<file path="src/rtl/fifodcx_pkg.sv">
// Shared constants and types for the FIFO read-side word packer.
package fifodcx_pkg;

  localparam int NIBBLE_W         = 4;
  localparam int FIFO_RD_LAT      = 1;
  localparam int DEF_WORD_NIBBLES = 4;
  localparam int DEF_WORD_W       = DEF_WORD_NIBBLES * NIBBLE_W;

  typedef enum logic [1:0] {
    STREAM  = 2'd0,
    REWIND1 = 2'd1,
    REWIND2 = 2'd2
  } rd_state_e;

  function automatic int word_w(input int nibbles);
    return nibbles * NIBBLE_W;
  endfunction

endpackage

</file>
<file path="src/rtl/fifodcx_word_outreg.sv">
// One-entry output register with valid/ready handshake and accepted-word counter.
module fifodcx_word_outreg #(
  parameter int WORD_W = 16,
  parameter int CNT_W  = 16
) (
  input  logic              clk,
  input  logic              rst,
  input  logic              i_load,
  input  logic [WORD_W-1:0] i_data,
  input  logic              i_ready,
  output logic [WORD_W-1:0] o_data,
  output logic              o_valid,
  output logic              o_free,
  output logic [CNT_W-1:0]  o_count
);

  logic [WORD_W-1:0] r_data;
  logic              r_valid;
  logic [CNT_W-1:0]  r_count;
  logic              w_accept;

  assign w_accept = r_valid && i_ready;
  // Free this cycle if empty, or if the held word leaves on this edge.
  assign o_free   = !r_valid || i_ready;

  always_ff @(posedge clk or posedge rst) begin
    if (rst) begin
      r_data  <= '0;
      r_valid <= 1'b0;
      r_count <= '0;
    end else begin
      if (i_load) begin
        r_data  <= i_data;
        r_valid <= 1'b1;
      end else if (w_accept) begin
        r_valid <= 1'b0;
      end
      if (w_accept) r_count <= r_count + CNT_W'(1);
    end
  end

  assign o_data  = r_data;
  assign o_valid = r_valid;
  assign o_count = r_count;

endmodule

</file>
<file path="src/rtl/fifodcx_rd_word_packer.sv">
// Pops nibbles from the dual-clock FIFO read port and packs them LSB-first into
// words; owns RdEn and the read-pointer reset used for replay.
module fifodcx_rd_word_packer
  import fifodcx_pkg::*;
#(
  parameter int WORD_NIBBLES = 4,
  parameter int RD_LATENCY   = 1,
  parameter int CNT_W        = 16
) (
  input  logic                             RdClock,
  input  logic                             Reset,
  input  logic [NIBBLE_W-1:0]              FifoQ,
  input  logic                             Empty,
  input  logic                             AlmostEmpty,
  output logic                             RdEn,
  output logic                             RPReset,
  input  logic                             Rewind,
  output logic [WORD_NIBBLES*NIBBLE_W-1:0] WordOut,
  output logic                             WordValid,
  input  logic                             WordReady,
  output logic [CNT_W-1:0]                 WordCount,
  output logic                             LowWater
);

  localparam int              WORD_W  = word_w(WORD_NIBBLES);
  localparam int              NC_W    = $clog2(WORD_NIBBLES + 1);
  localparam logic [NC_W-1:0] NC_FULL = NC_W'(WORD_NIBBLES);

  if (RD_LATENCY != FIFO_RD_LAT) begin : g_lat_chk
    $error("fifodcx_rd_word_packer supports RD_LATENCY=1 only");
  end

  rd_state_e                            r_state, w_state_nxt;
  logic [WORD_NIBBLES-1:0][NIBBLE_W-1:0] r_asm;
  logic [NC_W-1:0]                      r_nib_cnt;
  logic                                 r_pend, r_rpreset, r_low;
  logic                                 w_rewind_go, w_full, w_free, w_xfer;

  always_ff @(posedge RdClock or posedge Reset) begin
    if (Reset) r_state <= STREAM;
    else       r_state <= w_state_nxt;
  end

  always_comb begin
    w_state_nxt = r_state;
    case (r_state)
      STREAM:  if (Rewind) w_state_nxt = REWIND1;
      REWIND1: w_state_nxt = REWIND2;
      REWIND2: w_state_nxt = STREAM;
      default: w_state_nxt = STREAM;
    endcase
  end

  assign w_rewind_go = (r_state == STREAM) && Rewind;
  assign w_full      = (r_nib_cnt == NC_FULL);
  // A rewind wipes the assembly register, so it also blocks the transfer.
  assign w_xfer      = w_full && w_free && !w_rewind_go;

  // Counting the in-flight read keeps the assembler from ever overfilling.
  assign RdEn = !Reset && (r_state == STREAM) && !Empty && !Rewind &&
                ((r_nib_cnt + NC_W'(r_pend)) < NC_FULL);

  always_ff @(posedge RdClock or posedge Reset) begin
    if (Reset) begin
      r_asm     <= '0;
      r_nib_cnt <= '0;
      r_pend    <= 1'b0;
      r_rpreset <= 1'b0;
      r_low     <= 1'b0;
    end else begin
      r_rpreset <= (w_state_nxt != STREAM);
      r_low     <= AlmostEmpty;
      if (w_rewind_go) begin
        r_asm     <= '0;
        r_nib_cnt <= '0;
        r_pend    <= 1'b0;
      end else begin
        r_pend <= RdEn;
        if (r_pend) begin
          for (int i = 0; i < WORD_NIBBLES; i++)
            if (r_nib_cnt == NC_W'(i)) r_asm[i] <= FifoQ;
          r_nib_cnt <= r_nib_cnt + NC_W'(1);
        end else if (w_xfer) begin
          r_nib_cnt <= '0;
        end
      end
    end
  end

  fifodcx_word_outreg #(
    .WORD_W (WORD_W),
    .CNT_W  (CNT_W)
  ) u_outreg (
    .clk     (RdClock),
    .rst     (Reset),
    .i_load  (w_xfer),
    .i_data  (r_asm),
    .i_ready (WordReady),
    .o_data  (WordOut),
    .o_valid (WordValid),
    .o_free  (w_free),
    .o_count (WordCount)
  );

  assign RPReset  = r_rpreset;
  assign LowWater = r_low;

endmodule
</file>
<file path="config.mk">
export PLATFORM = ihp-sg13g2
export DESIGN_NAME = fifodcx_rd_word_packer
export DESIGN_NICKNAME = d
export VERILOG_FILES = /design/src/rtl/fifodcx_pkg.sv /design/src/rtl/fifodcx_word_outreg.sv /design/src/rtl/fifodcx_rd_word_packer.sv
export SDC_FILE = /design/constraint.sdc
export NUM_CORES = 1
export LEC_CHECK = 0
export BUFFER_PORTS_ARGS = -buffer_cell sg13g2_buf_2
export CAP_MARGIN = 20
export CORE_MARGIN = 20
export CORE_UTILIZATION = 40
export CTS_CLUSTER_DIAMETER = 60
export DETAILED_ROUTE_END_ITERATION = 8
export PLACE_DENSITY = 0.7
export SLEW_MARGIN = 20
export SYNTH_ARGS = -nofsm -noshare
export SYNTH_HDL_FRONTEND = slang
export SYNTH_SLANG_ARGS = --single-unit
</file>
<file path="constraint.sdc">
create_clock -name RdClock -period 4.25 [get_ports RdClock]
set_input_delay 0.6375 -clock RdClock [delete_from_list [all_inputs] [get_ports RdClock]]
set_output_delay 0.6375 -clock RdClock [all_outputs]
set_load 0.03 [all_outputs]
</file>
# Yosys cells after proc, flatten, opt, wreduce, memory -nomap -nowiden
# Cells that the tools add are included.
# Widths: inputs -> output; s select.
dict set report totals {
  wordCells 63
  out_inout_bits 36
  register_bits 57
  in_bits 10
}
dict set report op_classes {
  n_addsub 3
  muxes 14
  order_cmp 1
  n_eq_ne 5
  n_reduce_logical 28
}
# cell count
set ops {}
lappend ops {{$mux 16} 2}
lappend ops {{$add 16x1->16 const B} 1}
lappend ops {{$mux 4} 4}
lappend ops {{$reduce_bool 2->1} 7}
lappend ops {{$mux 3} 3}
lappend ops {{$logic_and 1x1->1} 8}
lappend ops {{$reduce_and 2->1} 4}
lappend ops {{$eq 3x2->1 const B} 2}
lappend ops {{$logic_not 1->1} 5}
lappend ops {{$pmux 2 s2} 1}
lappend ops {{$add 3x1->3} 1}
lappend ops {{$add 3x1->3 const B} 1}
lappend ops {{$eq 3x1->1 const B} 1}
lappend ops {{$eq 3x3->1 const B} 1}
lappend ops {{$logic_not 3->1} 1}
lappend ops {{$lt 3x3->1 const B} 1}
lappend ops {{$mux 1} 3}
lappend ops {{$reduce_bool 3->1} 1}
lappend ops {{$eq 2x1->1 const B} 1}
lappend ops {{$logic_not 2->1} 1}
lappend ops {{$mux 2} 1}
lappend ops {{$logic_or 1x1->1} 1}

# Logic depth before layout (Yosys ltp)
# Gate-level depths: netlist of run 1.
dict set report depth {
  depth_word 7
  depth_mapped 6
  depth_no_buf 4
}

# Hierarchy
# From an unflattened synthesis of run 1, not the netlist that was laid out.
dict set report unflattened {
  hier_cells 211
  area_unflattened_um2 4499.7
}
# module seq_area_each_um2 instances area_per_inst_um2 cells_per_inst
set by_module_without_submodules {}
lappend by_module_without_submodules {fifodcx_word_outreg 1616.6 1 2440.4 100}
lappend by_module_without_submodules {fifodcx_rd_word_packer 1175.7 1 2059.3 111}

# Worst setup path before layout of run 1
# No wires, ideal clock.
dict set report synth_path {
  path_kind {input to output}
  from {in Rewind}
  to {out RdEn}
  arrival_time_ns 1.138
  path_buffers 0
  stages 3
  required_ns 3.612
  setup_slack_ns 2.475
  path_cell_list {nor3_1 -> nand2_1 -> nor3_1}
}
dict set report synth_between {
  elab_chain_len 3
}
# element line
set synth_lines {}
lappend synth_lines {{start: declaration} fifodcx_rd_word_packer.sv:17} ;# input logic Rewind,
lappend synth_lines {{$logic_not 1->1} fifodcx_rd_word_packer.sv:60} ;# assign RdEn = !Reset && (r_state == STREAM) && !Empty && !Rewind &&
lappend synth_lines {{$logic_and 1x1->1 (2 in a row)} fifodcx_rd_word_packer.sv:60}
lappend synth_lines {{end: declaration} fifodcx_rd_word_packer.sv:15} ;# output logic RdEn,
# No other way between the ends.

# Worst setup path in the final report of run 1
dict set report layout_path {
  from {reg r_nib_cnt[0]}
  to {out RdEn}
}
dict set report layout_between {
  elab_chain_len 3
}
# element line
set layout_lines {}
lappend layout_lines {{start: declaration} fifodcx_rd_word_packer.sv:35} ;# logic [NC_W-1:0] r_nib_cnt;
lappend layout_lines {{start signal: assignment} fifodcx_rd_word_packer.sv:82} ;# r_nib_cnt <= r_nib_cnt + NC_W'(1);
lappend layout_lines {{$add 3x1->3} fifodcx_rd_word_packer.sv:61} ;# ((r_nib_cnt + NC_W'(r_pend)) < NC_FULL);
lappend layout_lines {{$lt 3x3->1} fifodcx_rd_word_packer.sv:61}
lappend layout_lines {{$logic_and 1x1->1} fifodcx_rd_word_packer.sv:60}
# No other way between the ends.

==> results.toml, run 1 <==
[logic_synthesis]
synth.most_common_cell = "dfrbpq_1"
synth_compound_area_share_pct = 4.014
syn_nets = 206
synth_common_cells = "dfrbpq_1 (57), nand2_1 (23), mux2_1 (20), xnor2_1 (15), a21oi_1 (14)"
synthMuxAreaShare_pct = 8.450
syn_area_per_cell_um2 = 21.91
synth_cell_types = 21
synth_comb_area_leader = "simple AND/OR/NAND/NOR gates"
ys_seq_area_share_pct = 65.02
yosys-top-cells-area = "dfrbpq_1 (65%), mux2_1 (8.4%), xnor2_1 (5.1%)"
synth.top_cell.area_share_pct = 65.02
syn_inst = 196
synthSimpleGateAreaFrac_pct = 14.74
syn-cell-area_um2 = 4295
synth-seq-cells = 57
synth_top_cell_by_area = "dfrbpq_1"
synthXorXnorAreaFrac_pct = 6.084
ys_warn_count = 1
synth_ff_type = "dfrbpq_1"

[power_and_ir_drop]
swShare_pct = 16.05
seq_power_share_pct = 60.3
power.leakage_nw = 340.9
power_density_nw_per_um2 = 244.6
switchingPower_w = 0.0002036
p_comb_share_pct = 4.7
ir_drop_uv = 1215
pwr-share-clk_pct = 35.0
p_int_w = 0.001065

[timing]
setup_violations = 0
post-route-period-util_pct = 49.48
clock-skew-final_ns = 0.005129
finalMaxSlewViolations = 0
worstMarginPinSlew_ns = 0.4516
rsz0062_at_grt = "no"
hold_viol = 0
relSlewSlack_pct = 81.99
fin_crit_ns = 2.103
fmax_mhz = 475.5
drv_fanout = 1
fin_tns_setup_ns = 0

[final_layout]
regArea_um2 = 2792
final_layout_size_suffix_gt1_share_pct = 23.44
syn_to_final_growth_pct = 20.79
fillers = 550
fin_area_um2 = 5187
finalNetCount = 278
antennaDiodeCount = 0
multi_input_comb_area_um2 = 1430

[cts]
cts.sinks = 57
clkTransAtPathRegs_ns = 0.03
cts_root_buffer = "buf_4"
cts_buffers = 17
hold_buffers = 0
clkLatencyLatePin_ns = 0.33
h-tree-depth = 4
cts_resized = 0
cts_tree = "done"
cts_buffer_depth = 2
postCtsSetupBuffers = 0

[worst_setup_path]
startpoint_type = "flip-flop"
critPathMaxStageDelay_ns = 0.32
crit_required_ns = 3.61
worstPathArrival_ns = 1.47
worstPathMaxFanout = 7
slowest_stage = "nor2_1"
critPathKind = "reg2out"
cp-end-kind = "output port"
crit_chain = "nand3_1 > nor2_1 > nor3_1 > buf_2"

[placed_design]
place.port_buffers = 45
gp_congestion = 0.4855
dp_hpwl_mm = 5.332
dpl_cell_area_um2 = 4757

[floorplan]
num_io_pins = 46
die_y_um = 143.6
core_region_area_um2 = 10140
n_tap_cell = 0
fp.dieW_um = 143.6
start_util_pct = 42.34
die-area_um2 = 20630
fp-row-count = 26

[run]
max-cap-violations = 0

[outcome]
violations = "max-fanout violations"
status = "complete, but fails checks"

[grt]
grt_max_degree = 17
antenna_found_initial = 0
grt_use_total_pct = 5.084
grt_pass1_wl_mm = 10.99
grt_pass1_vias = 1687
overflow = 0

[routing]
totalWireLength_mm = 7.029
post_drt_wl_per_cell_um = 25.75
first_pass_iters = 4
vias = 1580
drt-vias-per-instance = 5.788
ant_nets = 0
drt-initial-drc-count = 65
drt_drc_violations_left = 0

[min_path]
hold_path.class = "reg2reg"
[logic make-up after synthesis]
kind of cell	after synthesis
AND/OR/NAND/NOR	71
XOR/XNOR	18
multiplexers	20
buffers and inverters	11
flip-flops	57
AO/OA/AOI/OAI	19
[flip-flops by register name, summed over array words and instances, names as in the netlist]
signal / flops
r_state: 2
RPReset: 1
LowWater: 1
r_nib_cnt: 3
u_outreg.o_count: 16
u_outreg.o_valid: 1
r_asm: 16
r_pend: 1
u_outreg.o_data: 16
[per-stage QoR]
step	utilization [%]	total power [W]	instances	worst slack, ns	hold WS, ns
after global placement	46.91	0.0008323	249	2.457	0.2454
after global routing	51.14	0.001306	273	2.060	0.2773
after floorplan	-	0.0008078	196	2.405	0.2348
after detailed placement	46.91	0.0008328	249	2.429	0.2527
after CTS	51.14	0.001276	273	2.156	0.2639
final	51.14	0.001269	273	2.147	0.2601
[critical path: cells and delay by family, from the launching register on]
family,cells,cell delay [ns]
buffers and inverters,1,0.13
DFF,1,0.25
and+or+nand+nor,3,0.75
[placed cells by master (no fill, tap or decap), drive strengths merged]
master	count
nor2b	1
inv	13
or2	1
a21oi	14
and4	2
dfrbpq	57
mux2	20
nand2b	10
nand2	23
xor2	3
nor3	5
and2	5
o21ai	5
xnor2	15
nand4	5
nand3	7
buf	75
nor2	9
nor4	3
[power by group through the flow]
stage	clock, W	sequential (W)	combinational (W)
4_1_cts	0.000450	0.000766	0.0000610
3_5_place_dp	0	0.000772	0.0000603
6_report	0.000444	0.000765	0.0000598
5_1_grt	0.000473	0.000767	0.0000656
2_1_floorplan	0	0.000782	0.0000256
3_3_place_gp	0	0.000772	0.0000605
[worst paths after layout]
kind / from / end / slack (ns) / depth (start not counted)
worst max-delay path: r_nib_cnt[0]$_DFFE_PP0P_ / RdEn / 2.15 / 4
worst min-delay path: r_state[1]$_DFF_PP0_ / r_state[1]$_DFF_PP0_ / 0.26 / 1
max in group asynchronous: Reset / r_asm[13]$_DFFE_PP0P_ / 2.84 / 5
min in group asynchronous: Reset / r_pend$_DFF_PP0_ / 0.62 / 2
worst min register to register: r_state[1]$_DFF_PP0_ / r_state[1]$_DFF_PP0_ / 0.26 / 1
worst max register to register: r_nib_cnt[0]$_DFFE_PP0P_ / u_outreg.o_data[14]$_DFFE_PP0P_ / 2.85 / 5
[per-layer routing]
metal / GRT usage (%) / routed length [um]
Metal2: 13.37 / 3894
Metal3: 7.637 / 3049
Metal4: 0 / 85
Metal5: 0 / 0
[area by class of cell]
| type | count | area share (%) |
|---|---|---|
| repair buffers | 58 | 9.689 |
| inverters | 6 | 0.6296 |
| multi-input cells | 128 | 27.56 |
| clock inverters | 7 | 0.7345 |
| clock buffers | 17 | 7.555 |
| flip-flops and latches | 57 | 53.83 |
No activity file was read; power rests on OpenSTA's default activity.
==> run 2, diff against run 1 <==
- ABC_AREA: unset -> 1
- clock period: 4.25 -> 2 ns (I/O delays scaled with it)
==> run 2 against run 1 <==
The flow still finishes with violations (max-fanout violations). Register-to-register slack got worse by 2.2 ns. Routed wire length up 0.43%. Global-route usage hardly changed. Hold slack got worse by 0.20 ns. Non-clock buffer count increased by 2. Final cell count rose by 14%.
==> results.toml, run 2 <==
[outcome]
status = "complete, but fails checks"
violations = "max-fanout violations"

[worst_setup_path]
crit_required_ns = 1.70
cp-end-kind = "output port"
worstPathMaxFanout = 5
startpoint_type = "flip-flop"
cpLargestDelayFamily = "simple AND/OR/NAND/NOR gates"
crit_chain = "nand2_1 > o21ai_1 > a21oi_1 > nor4_1 > buf_2"
r2r-start = "u_outreg.o_count[0]$_DFFE_PP0P_"
reg2reg_depth = 8
worstPathArrival_ns = 1.16
slowest_stage = "dfrbpq_1"
critPathKind = "reg2out"
reg2reg_slack_ns = 0.64
critPathMaxStageDelay_ns = 0.21
timing.rr.end = "u_outreg.o_count[15]$_DFFE_PP0P_"
worstPathBufferInverterCount = 1

[logic_synthesis]
syn-cell-area_um2 = 4244
synth.top_cell.area_share_pct = 65.80
synth_ff_type = "dfrbpq_1"
ys_warn_count = 1
ys_seq_area_share_pct = 65.80
synth_common_cells = "dfrbpq_1 (57), nand2_1 (48), o21ai_1 (37), inv_1 (31), nor2_1 (8)"
syn_nets = 241
synth-seq-cells = 57
synth.most_common_cell = "dfrbpq_1"
syn_area_per_cell_um2 = 18.37
syn_inst = 231
synth_top_cell_by_area = "dfrbpq_1"
synth_cell_types = 20
yosys-top-cells-area = "dfrbpq_1 (66%), nand2_1 (8.2%), o21ai_1 (7.9%)"

[timing]
hold_slack_ns = 0.06347
worstMarginPinSlew_ns = 0.2499
clock-skew-final_ns = 0.003772
finalMaxSlewViolations = 0
fmax_mhz = 686.3
relSlewSlack_pct = 90.04
fin_crit_ns = 1.457
rsz0062_at_grt = "no"
hold_viol = 0
post-route-period-util_pct = 72.86
drv_fanout = 1
setup_violations = 0
fin_tns_setup_ns = 0

[routing]
first_pass_iters = 4
drt-vias-per-instance = 5.405
vias = 1681
drt-initial-drc-count = 38
drt_drc_violations_left = 0
totalWireLength_mm = 7.059
ant_nets = 0
post_drt_wl_per_cell_um = 22.70

[grt]
grt_pass1_wl_mm = 10.86
overflow = 0
antenna_found_initial = 0
grt_pass1_vias = 1718
grt_max_degree = 17
grt_use_total_pct = 5.043

[cts]
clkTransAtPathRegs_ns = 0.03
cts_tree = "done"
cts_resized = 0
cts.sinks = 57
h-tree-depth = 4
postCtsSetupBuffers = 0
cts_root_buffer = "buf_4"
cts_buffer_depth = 2
cts_buffers = 17
clkLatencyLatePin_ns = 0.32
hold_buffers = 0

[floorplan]
fp-row-count = 26
num_io_pins = 46
n_tap_cell = 0
start_util_pct = 42.04
die-area_um2 = 20450
fp.dieW_um = 143.0
core_region_area_um2 = 10100
die_y_um = 143.0

[final_layout]
antennaDiodeCount = 0
fillers = 566
syn_to_final_growth_pct = 21.68
finalNetCount = 316
final_layout_size_suffix_gt1_share_pct = 22.83
final_cell_mix = "dfrbpq_1 (57), nand2_1 (48), buf_2 (45)"
final_common_cell = "dfrbpq_1"

[run]
max-cap-violations = 0

[placed_design]
gp_congestion = 0.4765
dp_hpwl_mm = 5.383
place.port_buffers = 45

[min_path]
hp-start = "AlmostEmpty"
hold_depth = 1
hold_path.class = "in2reg"
min_to = "LowWater$_DFF_PP0_"

[power_and_ir_drop]
ir_drop_uv = 6472
power_density_nw_per_um2 = 560.4
power.leakage_nw = 338.2
-- run 2: cell count changes in the layout (fill, tap and decap cells not counted), moves of 3 or more --
cell and change:
and2_1 -5, xnor2_1 -8, a21oi_1 -7, nand2_1 +25, o21ai_1 +32, nor2b_1 +3
mux2_1 -20, nor2_2 +3, inv_1 +24, nor3_1 -3, nand4_1 -4, nand2b_1 -7
-- run 2: power breakdown --
group	internal [W]	switching (W)	total, W
Combinational	0.0000721	0.000150	0.000223
Clock	0.000611	0.000324	0.000935
Sequential	0.00170	0.0000324	0.00174
Total	0.00239	0.000506	0.00289
-- run 2: final cells by class --
type,instances,area [um2],area share (%)
Clock buffer,17,391.9,7.590
Clock inverter,7,38.10,0.7379
Sequential cell,57,2792,54.08
Multi-Input combinational cell,138,1246,24.14
Inverter,32,177.8,3.443
Timing Repair Buffer,60,517.1,10.01
-- run 2: routing by layer --
layer | wire, um | global-route usage [%] | share of wire [%] | vias to the layer above
Metal1 | - | - | - | 937
Metal2 | 3778 | 12.36 | 54 | 724
Metal3 | 3194 | 8.278 | 45 | 20
Metal4 | 85 | 0 | 1.2 | 0
Metal5 | 0 | 0 | 0 | -
-- run 2: worst max path at each step --
stage / from / to / slack, ns / depth (start not counted)
final: r_nib_cnt[0]$_DFFE_PP0P_ / RdEn / 0.54 / 5
after global routing: r_nib_cnt[0]$_DFFE_PP0P_ / RdEn / 0.40 / 5
after CTS: r_nib_cnt[0]$_DFFE_PP0P_ / RdEn / 0.52 / 5
after detailed placement: WordReady / u_outreg.o_count[15]$_DFFE_PP0P_ / 0.52 / 9
after global placement: WordReady / u_outreg.o_count[15]$_DFFE_PP0P_ / 0.59 / 9
after floorplan: Reset / RdEn / 0.31 / 3
-- run 2: worst register-to-register path, stage delays in order (launching register included) --
cell,delay (ns)
dfrbpq_1,0.22
nand2_2,0.08
nor2_2,0.06
nand3_1,0.14
nor3_2,0.16
nand3_1,0.22
nor3_2,0.18
nand3_1,0.12
nand2_1,0.05
-- run 2: cell families (layout without fill, tap and decap cells) --
family / Yosys count / in the layout / synth area share [%]
DFF: 57 / 57 / 65.80
xor gates and xnor gates: 12 / 12 / 4.104
buffers and inverters: 36 / 116 / 4.831
and+or+nand+nor: 82 / 82 / 15.86
AOI/OAI and AO/OA: 44 / 44 / 9.406
-- run 2: metrics by stage --
| step | util, % | worst slack, ns | area, um2 | total power, W | cells |
|---|---|---|---|---|---|
| after floorplan | - | 0.3126 | 4246 | 0.001897 | 231 |
| after global placement | 46.89 | 0.5916 | 4734 | 0.001966 | 287 |
| after detailed placement | 46.89 | 0.5223 | 4734 | 0.001976 | 287 |
| after CTS | 51.15 | 0.5186 | 5164 | 0.002919 | 311 |
| after global routing | 51.15 | 0.4018 | 5164 | 0.002990 | 311 |
| final | 51.15 | 0.5429 | 5164 | 0.002894 | 311 |
